`config.mk`:
```
export PLATFORM = ihp-sg13g2
export DESIGN_NAME = uart_tx_scheduler
export DESIGN_NICKNAME = d
export VERILOG_FILES = /design/src/rtl/uart_tx_scheduler.sv
export SDC_FILE = /design/constraint.sdc
export NUM_CORES = 1
export LEC_CHECK = 0
export ABC_AREA = 0
export BUFFER_PORTS_ARGS = -buffer_cell sg13g2_buf_1
export CAP_MARGIN = 20
export CORE_ASPECT_RATIO = 1.75
export CORE_UTILIZATION = 53
export CTS_BUF_LIST = sg13g2_buf_8
export DETAILED_ROUTE_END_ITERATION = 16
export GPL_TIMING_DRIVEN = 0
export HOLD_SLACK_MARGIN = 0.03
export PLACE_DENSITY = 0.79
export SLEW_MARGIN = 20
export SYNTH_ARGS = -nofsm -noshare
export SYNTH_HDL_FRONTEND = slang
export SYNTH_SLANG_ARGS = --single-unit
```
`constraint.sdc`:
```
create_clock -name clk_in -period 1.5 [get_ports clk_in]
set_input_delay 0.075 -clock clk_in [delete_from_list [all_inputs] [get_ports clk_in]]
set_output_delay 0.075 -clock clk_in [all_outputs]
set_load 0.01 [all_outputs]
```
`src/rtl/uart_tx_scheduler.sv`:
```
// Round-robin scheduler that feeds bytes from four requesters into a single UART
// transmitter, spacing start pulses a fixed number of clock cycles apart.
module uart_tx_scheduler #(
   parameter logic [31:0] CLOCK_FREQ   = 32'd50_000_000,
   parameter logic [31:0] UART_BAUD    = 32'd115200,
   parameter logic [31:0] FRAME_CYCLES = (CLOCK_FREQ / UART_BAUD) * 32'd11,
   parameter logic [31:0] GAP_CYCLES   = 32'd0
) (
   input  logic        clk_in,
   input  logic        rst_in,
   input  logic [3:0]  req_valid,
   input  logic [31:0] req_data,
   output logic [3:0]  req_ready,
   output logic [7:0]  uart_tx_data,
   output logic        uart_tx_enable,
   output logic [1:0]  grant_id,
   output logic        busy
);

   typedef enum logic [1:0] {
      HOLDOFF,
      IDLE,
      ISSUE,
      WAIT
   } state_t;

   // One ISSUE cycle and one IDLE cycle sit inside each period, so WAIT covers
   // the remaining PERIOD-2 cycles (counter runs PERIOD-3 down to 0).
   localparam logic [31:0] PERIOD    = FRAME_CYCLES + GAP_CYCLES;
   localparam logic [31:0] WAIT_LOAD = PERIOD - 32'd3;

   state_t      state, state_nxt;
   logic [31:0] count, count_nxt;
   logic [1:0]  ptr, ptr_nxt;
   logic [7:0]  data_nxt;
   logic [1:0]  grant_nxt;
   logic        enable_nxt;
   logic [3:0]  ready_nxt;
   logic        busy_nxt;

   logic        found;
   logic [1:0]  sel;

   always_comb begin
      found = 1'b0;
      sel   = ptr;
      for (int unsigned i = 0; i < 4; i++) begin
         if (!found && req_valid[ptr + 2'(i)]) begin
            found = 1'b1;
            sel   = ptr + 2'(i);
         end
      end
   end

   always_comb begin
      state_nxt  = state;
      count_nxt  = count;
      ptr_nxt    = ptr;
      data_nxt   = uart_tx_data;
      grant_nxt  = grant_id;
      enable_nxt = 1'b0;
      ready_nxt  = '0;
      case (state)
         HOLDOFF: begin
            if (count <= 32'd1) state_nxt = IDLE;
            else                count_nxt = count - 32'd1;
         end
         IDLE: begin
            if (found) begin
               data_nxt   = req_data[{sel, 3'b000} +: 8];
               grant_nxt  = sel;
               enable_nxt = 1'b1;
               ready_nxt  = 4'(1) << sel;
               state_nxt  = ISSUE;
            end
         end
         ISSUE: begin
            ptr_nxt   = grant_id + 2'd1;
            count_nxt = WAIT_LOAD;
            state_nxt = WAIT;
         end
         WAIT: begin
            if (count == '0) state_nxt = IDLE;
            else             count_nxt = count - 32'd1;
         end
         default: state_nxt = HOLDOFF;
      endcase
      busy_nxt = (state_nxt != IDLE);
   end

   always_ff @(posedge clk_in or posedge rst_in) begin
      if (rst_in) begin
         state          <= HOLDOFF;
         count          <= FRAME_CYCLES;
         ptr            <= '0;
         uart_tx_data   <= '0;
         grant_id       <= '0;
         uart_tx_enable <= 1'b0;
         req_ready      <= '0;
         busy           <= 1'b1;
      end else begin
         state          <= state_nxt;
         count          <= count_nxt;
         ptr            <= ptr_nxt;
         uart_tx_data   <= data_nxt;
         grant_id       <= grant_nxt;
         uart_tx_enable <= enable_nxt;
         req_ready      <= ready_nxt;
         busy           <= busy_nxt;
      end
   end

endmodule

```
# --- Yosys cells after proc, flatten, opt, wreduce, memory -nomap -nowiden ---
# Cells that the tools add are included.
classes:
  add_sub_neg: 5
  n_lt_le_gt_ge: 5
  n_eq_ne: 6
  shifts: 2
  muxes: 26
  reduce_logical: 11
op_table:
  columns: ["op", "n"]
  rows:
  - ["case mux 32 bit (3 select lines)", 1]
  - ["2-to-1 mux 32 bit", 2]
  - ["less-or-equal comparator 32 x 1 -> 1 bit, second input constant", 1]
  - ["logical NOT 32 bit", 1]
  - ["indexed part select 32 x 6 -> 8 bit", 1]
  - ["subtractor 32 x 1 -> 32 bit, second input constant", 1]
  - ["less-than comparator 2 x 3 -> 1 bit, second input constant", 4]
  - ["2-to-1 mux 2 bit", 6]
  - ["2-to-1 mux 1 bit", 10]
  - ["binary-select mux 1 bit (select 2 bit)", 4]
  - ["2-to-1 mux 4 bit", 2]
  - ["case mux 2 bit (4 select lines)", 1]
  - ["adder 2 x 1 -> 2 bit, second input constant", 2]
  - ["adder 2 bit, second input constant", 2]
  - ["equality test 2 bit, second input constant", 2]
  - ["inequality test 2 bit, second input constant", 2]
  - ["left shift 1 x 2 -> 4 bit, first input constant", 1]
  - ["logical AND 1 bit", 3]
  - ["logical NOT 1 bit", 3]
  - ["AND reduction 3 bit", 1]
  - ["nonzero test 3 bit", 1]
  - ["equality test 2 x 1 -> 1 bit, second input constant", 1]
  - ["logical NOT 2 bit", 1]
  - ["inequality test 2 x 1 -> 1 bit, second input constant", 1]
  - ["AND reduction 2 bit", 1]
totals:
  register_bits: 52
  input_bits: 38
  output_inout_bits: 16
  elab_cells: 63

# --- Longest topological paths before layout ---
# Gate-level depths: netlist of run 1.
depth:
  word_depth: 15
  mapped_depth: 9
  depth_no_buf: 6

# --- Worst setup path after synthesis of run 1 ---
# No wires, ideal clock.
synth_timing:
  path_type: "reg2reg"
  start: "register count[24]"
  end: "register count[24]"
  setup_ps: 127
  arrival_time_ps: 1242
  t_required_ps: 1373
  path_slack_ps: 131
  path_stages_with_launch: 8
  path_buffers: 1
  period_less_slack_ps: 1369
  path_cell_list: "dfrbpq_1 > or4_1 > or4_1 > buf_4 > or4_1 > o21ai_1 > a21oi_1 > o21ai_1"
synth_between:
  elab_chain_len: 3
  word_cells_on_any_way: 9
  cone_classes: "add/sub (1); order compare (1); eq/ne (2); mux (3); reduce/logical (2)"
synth_lines:
  columns: ["item", "line_no", "rtl"]
  rows:
  - ["start: declaration", "33", "logic [31:0] count, count_nxt;"]
  - ["start signal: assignment", "103", "count <= count_nxt;"]
  - ["subtractor 32 x 1 -> 32 bit (tied with other cells)", "66, 84", null]
  - ["2-to-1 mux 32 bit (tied with other cells)", "83", "if (count == '0) state_nxt = IDLE;"]
  - ["case mux 32 bit (3 select lines) / AND reduction 3 bit (equally long branches)", null, null]
# Parallel ways exist; a longest one is shown, timed or not. The select of a mux whose other input is x is not followed.
# A chain may end at the register's enable or synchronous reset.

# --- Worst setup path after layout of run 1 ---
layout_timing:
  start: "register count[27]"
  end: "register count[24]"
layout_between:
  elab_chain_len: 3
  word_cells_on_any_way: 5
  cone_classes: "order compare (1); eq/ne (2); reduce/logical (2)"
layout_lines:
  columns: ["item", "line_no"]
  rows:
  - ["less-or-equal comparator 32 x 1 -> 1 bit / logical NOT 32 bit (equally long branches)", "65, 83"]
  - ["inequality test 2 bit (no source line)", null]
  - ["AND reduction 3 bit (no source line) (*)", null]
# Mark *: on every way between the ends. The rest lies on a longest branch, timed or not.

==> results by stage, run 1 <==
Status:
- The run finished, with violations left.
- The checks that failed: negative setup slack.

STA:
- The number of max-fanout violations in the final report is 0.
- The smallest clock period supported by the final layout is computed as about 1.6 ns.
- The relative max-transition margin is 0.821.
- The maximum clock rate is 637 MHz.
- The part of the cycle the worst path needs is 1.05.
- The clock skew is 0.00382 ns.
- Setup repair after global routing could not meet its margin everywhere.
- The actual slew at the worst max-slew pin is 0.449 ns.
- The number of hold-slack violations in the final timing report is 0.
- Hold timing on the final database bottoms out at a slack of roughly 0.24 ns.
- The count of final max-slew check failures was 0.
- The number of setup violations in the final report is 19.
- After layout, the worst setup slack is -0.0707 ns.

Synthesis:
- The most used flip-flop cell after synthesis is dfrbpq_1.
- The share of the yosys chip area belonging to registers is 0.443.
- In the post-synthesis netlist, the biggest area contributors are dfrbpq_1 44%, mux4_1 5.3%, a21oi_1 5.0%.
- The post-synthesis instance area is 0.00575 mm².
- The synthesized netlist net count is 400.
- The biggest area contributor in the post-synthesis netlist is dfrbpq_1.
- The flop and latch count out of synthesis is 52.
- The number of different library cells in the post-synthesis netlist is 33.
- Synthesis produced 362 cells.
- The post-synthesis area per instance is approximately 16 µm².
- Of the post-synthesis cell area, the dominant cell type holds 0.443.
- For this run, the number of Yosys warnings is 1.

Pwr:
- The leakage power of the design is between 0.2 and 0.3 µW.
- For this design the ratio of total power to cell area is approximately 580 mW/mm².
- The worst IR drop on VDD is 0.00613 V.
- The completed layout was analyzed and its total power is 4130 µW.

Detailed routing:
- The wire length reported by the detailed router is 13,600 µm.
- The number of remaining DRC errors is 0.
- The final antenna-violating net count is 0.
- The initial detailed-routing violation count is 311.
- Wire segments on Metal3 add up to around 5000 µm in the final route.
- In the final routing, the length of wire on Metal2 measures 6710 µm.
- Across all layers, the routed design uses 3,254 vias.
- Before antenna repair, the detailed router went through 4 iterations.
- Wire segments on Metal4 add up to 1860 µm in the final route.
- Dividing the detail-routed wire length by the instance count gives approximately 28 µm.
- The via density per instance is 6.67.

Cells and area:
- The area growth from synthesis to layout is 24.5%.
- The library cells used most frequently in the layout, excluding fill and tap cells, are 103 x buf_1, 46 x dfrbpq_1, 30 x inv_1, 30 x o21ai_1, 26 x nor2_1.
- 0 antenna diodes ended up in the layout.
- The number of nets at the end of the flow is 524.
- The share of post-route cells with drive strength above 1 is 0.164.
- The most common cell after layout, fill and taps aside is buf_1.

Clock network:
- Clock-pin slew was measured on the worst setup and hold paths at approximately 0.030 ns.
- The number of H-tree levels is 3.
- The TritonCTS clock tree is built.
- The hold buffer count at cts is 0.
- Clock tree synthesis inserted a total of 9 buffers.
- At the later pin of the worst-skew pair, clock insertion delay measures 0.18 ns.
- The master cell of the clock root buffer is buf_8.
- The clock net in this run drives a total of 52 sinks.
- The deepest clock path buffer count is 2.

Critical path:
- The worst setup path is launched from a flip-flop.
- The cell repeated most along the worst path is or4_1.
- The kind of cell with the highest combined delay along the critical path is simple AND/OR/NAND/NOR gates.
- The largest individual stage delay along the critical path comes from the cell or4_1.
- The peak fanout along the critical path is 7.
- The longest individual stage delay on the worst path is 0.24 ns.
- The signal on the critical path passes through or4_1 -> buf_1 -> or4_1 -> buf_8 -> or4_1 -> o21ai_1 -> buf_4 -> a21oi_1 -> o21ai_1.
- Data on the critical path arrives at its endpoint at 1.62 ns.
- The critical path contains buffers and inverters numbering 3 combined.
- The worst path required time is between 1.5 and 2 ns.
- The type of destination of the critical path is a flip-flop.
- The worst setup path is of the flip-flop to flip-flop kind.

GRT:
- The first global-routing pass estimated 20,600 µm of wire.
- The initial antenna violation count came to 0.
- Entering global routing, the biggest net connects 9 pins.
- The via count of the first global-routing pass was approximately 3,100.
- The overall global routing resource usage is 0.0978.
- The final global-route overflow total is 0.

Hold path:
- The tightest min-delay check is of the input port to flip-flop type.

Floorplan:
- The number of top-level design ports is 54.
- The number of well taps is 0.
- The floorplan step set the die width to 114 µm.
- The floorplan step defined a die boundary enclosing between 0.015 and 0.02 mm².
- The starting density of the core is 0.540.
- The initialized floorplan defines 36 standard-cell rows.
- In this run the vertical extent of the chip is 173 µm.
- The core region is 0.0106 mm².

Placement:
- Once detailed placement completed, the half-perimeter wirelength came to ~10,000 µm.
- Prior to clock tree synthesis, the placed netlist has a worst setup slack of -0.438 ns.
- At the end of routability-driven placement, the weighted congestion stood at 0.616.
- The total of buffers placed on input and output ports is 53.

Job:
- Across the run, the number of max-cap violations was 0.
-- metrics by stage --
| step | std cells | utilization | setup TNS, ns | cell area [µm²] |
|---|---|---|---|---|
| detailed placement | 435 | 0.590 | -11.04 | 6280 |
| global placement | 415 | 0.576 | -5.17 | 6130 |
| global route | 488 | 0.672 | -2.60 | 7160 |
| floorplan | 362 | - | 0 | 5750 |
| CTS | 472 | 0.638 | -0.00134 | 6790 |
| finish | 488 | 0.672 | -0.449 | 7160 |
-- metal layers --
layer | track usage | share of wire | up-vias
Metal1 | - | - | 1605
Metal2 | 0.276 | 0.50 | 1439
Metal3 | 0.121 | 0.36 | 207
Metal4 | 0.0129 | 0.14 | 3
Metal5 | 0 | 0.0033 | -
-- flip-flops by register name, indices dropped and copies added (netlist names) --
signal	count
count	32
uart_tx_data	8
req_ready	4
grant_id	2
ptr	2
state	2
busy	1
uart_tx_enable	1
-- cell families (layout without fill, tap and decap cells) --
group / Yosys count / count (layout) / synth area share
muxes: 18 / 18 / 0.0846
and+or+nand+nor: 166 / 166 / 0.278
DFF: 52 / 52 / 0.443
AOI/OAI and AO/OA: 83 / 83 / 0.144
buffers and inverters: 42 / 168 / 0.0477
xor gates and xnor gates: 1 / 1 / 0.00252
-- cell type report --
| class | instances | area [µm²] |
|---|---|---|
| inverters | 27 | 149 |
| fillers | 498 | 3490 |
| multi-input cells | 268 | 3060 |
| repair buffers | 116 | 1010 |
| clock buffers | 9 | 212 |
| plain buffers | 12 | 149 |
| flip-flops and latches | 52 | 2560 |
| clock inverters | 4 | 21.8 |
-- tightest hold or removal path: stages --
cell    delay [ns]
buf_1         0.05
mux4_1        0.14
mux2_1        0.08
-- worst paths after layout --
| kind | cells after the start | slack (ns) | from | to |
|---|---|---|---|---|
| setup / recovery | 9 | -0.07 | count[27] | count[24] |
| hold / removal | 3 | 0.24 | req_data[26] | uart_tx_data[2] |
| setup reg to reg | 9 | -0.07 | count[27] | count[24] |
| hold reg to reg | 2 | 0.30 | count[7] | count[7] |
| max in group asynchronous | 5 | 0.71 | rst_in | count[23] |
| min in group asynchronous | 4 | 0.40 | rst_in | count[3] |
-- Yosys cell counts, drive strengths merged (8+ instances only) --
| master | instances |
|---|---|
| a21o | 10 |
| mux4 | 8 |
| dfrbpq | 52 |
| nand3 | 22 |
| o21ai | 30 |
| inv | 27 |
| buf | 15 |
| nand2 | 30 |
| nor3 | 11 |
| and3 | 9 |
| a21oi | 33 |
| mux2 | 10 |
| and2 | 10 |
| nand4 | 11 |
| nor4 | 11 |
| nor2 | 33 |
-- report_power, final --
group / switching (µW) / internal [µW]
clock network: 327 / 449
logic: 443 / 499
registers: 161 / 2250
-- what timing repair did --
item                       CTS  global route
setup buffers               25            19
pin swaps                   13            20
cloned                       0             0
resized for setup           24            42
setup endpoints to repair   44            41
(Power assumes the default switching activity.)
==> run 2: changes to the inputs <==
Settings changed: REMOVE_ABC_BUFFERS set to 1.
==> results by stage, run 2 (same netlist as run 1, synthesis figures left out) <==
Status:
- The flow ran to the end, but the final reports show violations.
- The checks that failed: negative setup slack.

GRT:
- Global routing finished with a remaining overflow of 0.
- For this run, global-route usage on Metal4 was measured as 0.0207.
- Entering global routing, the biggest net connects 9 pins.
- For this run, global-route usage on Metal3 was measured as 0.125.
- In this run the most used layer during global routing was Metal2.
- The via count of the first global-routing pass is 3,134.
- In the global route stage, overall resource usage came out at 0.100.
- The initial antenna violation count is 0.
- The first global-routing pass estimated 21,300 µm of wire.
- For this run, global-route usage on Metal2 was measured as 0.276.

Hold path:
- In this run the most critical hold path is launched from req_valid[1].
- The worst hold path passes through 4 cells.
- In this run the worst hold path is classified as input port to flip-flop.
- The worst hold path terminates at state[0].

Critical path:
- The signal on the critical path passes through nor2b_2 -> nand3_1 -> nor4_1 -> a221oi_1 -> buf_2 -> buf_8 -> buf_16 -> and4_1 -> a21o_1.
- The startpoint of the most critical register-to-register path is count[12].
- The longest individual stage delay on the worst path is 0.25 ns.
- The peak fanout along the critical path is 8.
- The cell at the slowest stage of the critical path is nor4_1.
- Data on the critical path arrives at its endpoint at 1.73 ns.
- The worst path required time is 1.56 ns.
- The depth of the worst register-to-register path is 9.
- The type of destination of the critical path is a flip-flop.
- The critical path in this run is classified as flip-flop to flip-flop.
- The reg-to-reg critical path endpoint is count[15].
- The worst setup slack for register-to-register paths is -0.17 ns.
- The kind of start point of the critical path is a flip-flop.

Detailed routing:
- The total number of vias is 3,509.
- The via density per instance is 7.13.
- The first-pass iteration count of the detailed router is 5.
- Dividing the detail-routed wire length by the instance count gives roughly 30 µm.
- The wire length reported by the detailed router is 14,700 µm.
- The number of remaining DRC errors is 0.
- In this run the remaining antenna-violating nets after routing total 0.
- After the first detailed-routing iteration, the DRC count stood at 395.

Pwr:
- The leakage power of the design is 0.265 µW.
- The worst IR drop on VDD is ~0.009 V.
- In this run the power density over the cells is 575 mW/mm².

Clock network:
- In this run the deepest clock path goes through 2 buffers.
- The cell sitting at the root of the clock tree is a buf_8.
- The TritonCTS clock tree is built.
- The hold buffer count at cts is 0.
- The later pin in the worst-skew pair is clocked with a latency of 0.18 ns.
- After clock tree synthesis, the clock-pin slew on the worst setup and hold paths is 0.03 ns.
- Clock tree synthesis inserted a total of 9 buffers.
- The number of H-tree levels is 3.
- The total number of clock tree sinks is 52.

Floorplan:
- For this configuration, the core starts out at a cell density of 0.540.
- The flow inserted 0 tap cells.
- The number of top-level design ports is between 50 and 60.
- In this run the core area contains 36 standard-cell rows.
- The die is 173 µm tall.
- The floorplan step defined a die boundary enclosing 0.0197 mm².
- The core footprint is 0.0106 mm².
- The width of the die is 114 µm.

STA:
- The number of hold-slack violations in the final timing report is 0.
- The count of final max-slew check failures is 0.
- Timing would allow up to ~600 MHz.
- The relative max-transition margin is 0.837.
- Setup violations remaining at the end of the flow were counted as 31.
- The number of max-fanout violations in the final report is 0.
- The part of the cycle the worst path needs is 1.11.
- The minimum hold slack is 0.237 ns.
- The minimum setup slack in the final design is -0.169 ns.
- The clock skew is around 0.0044 ns.
- At the pin with the least slew margin, the transition time is 0.408 ns.
- Setup repair after global routing could not meet its margin everywhere.
- The worst path in the final design needs a cycle of approximately 1.7 ns, including I/O delays and setup.

Placement:
- The total placed instance area is 0.00619 mm².
- The number of cells after detailed placement is 425.
- The HPWL reported at the end of detailed placement is about 9900 µm.
- The congestion estimate from routability-driven global placement came to 0.592.
- The total of buffers placed on input and output ports is 53.
- The setup slack after placement is -0.943 ns.

Cells and area:
- The most common cell after layout, fill and taps aside is buf_1.
- Ranked by flip-flop count, first place goes to count.
- In the layout the commonest cells are 106 x buf_1, 45 x dfrbpq_1, 30 x o21ai_1.
- The final cell count without fillers is 492.
- The final design area excluding fillers is 0.00722 mm².
- The register with the most flip-flops in the layout has 32 of them.
- The number of nets at the end of the flow is around 530.
- The number of filler cells placed in the layout is 488.
- The largest registers in the layout are count: 32 flops, uart_tx_data: 8 flops, req_ready: 4 flops.
- The number of antenna cells inserted is 0.
- Of the cells placed in the final design, the portion with a size suffix greater than 1 is 0.163.
- The area growth from synthesis to layout is 25.6%.
- The final design utilization is 0.678.
- The register area is 0.00256 mm².
- Summing all multi-input logic gate instances after layout gives ~0.003 mm².

Job:
- Across the run, the number of max-cap violations was 0.
==> run 2: cell count changes in the layout (fill, tap and decap cells not counted), moves of 2 or more <==
cell     change
a21oi_1      +5
a21oi_2      -5
buf_1        +3
buf_2        -2
buf_8        +4
==> run 2: critical path: cells and delay by family, from the launching register on <==
family	cells	cell delay [ns]
AO/OA/AOI/OAI	2	0.30
buffers and inverters	3	0.30
flip-flops	1	0.22
AND/OR/NAND/NOR	4	0.74
==> run 2: worst max-delay path by stage <==
stage          cells past startpoint       from  slack [ns]         to
2_1_floorplan                      6   state[0]       -0.35  count[16]
3_5_place_dp                      12   state[0]       -0.94  count[16]
5_1_grt                           10  count[25]       -0.22  count[15]
4_1_cts                           10  count[27]       -0.05  count[15]
6_report                           9  count[12]       -0.17  count[15]
3_3_place_gp                       6   state[0]       -1.28  count[16]
==> run 2: stage by stage <==
step / power [µW] / setup TNS (ns)
after CTS: 4070 / -0.297
final: 4150 / -3.35
after global placement: 3220 / -38.38
after floorplan: 3000 / -7.20
after detailed placement: 3250 / -19.76
after global routing: 4320 / -5.42
==> run 2: area by class of cell <==
type / instances / area share
clock inverter: 4 / 0.00302
multi-input combinational: 268 / 0.420
clock buffer: 9 / 0.0294
timing repair buffer: 132 / 0.172
sequential: 52 / 0.355
inverter: 27 / 0.0209
==> run 2: where the power goes <==
group	total, µW	internal (µW)	switching [µW]
sequential	2400	2240	156
combinational	955	491	464
clock	796	450	346
==> run 2: timing repair <==
action | CTS | global route
gates resized for setup | 31 | 43
setup buffers | 37 | 25
pin swaps | 16 | 27
endpoints found under the setup margin | 47 | 41
==> run 2: layer usage <==
| layer | wire length, µm | vias up |
|---|---|---|
| Metal1 | - | 1623 |
| Metal2 | 7020 | 1590 |
| Metal3 | 5370 | 281 |
| Metal4 | 2310 | 15 |
| Metal5 | 34 | - |
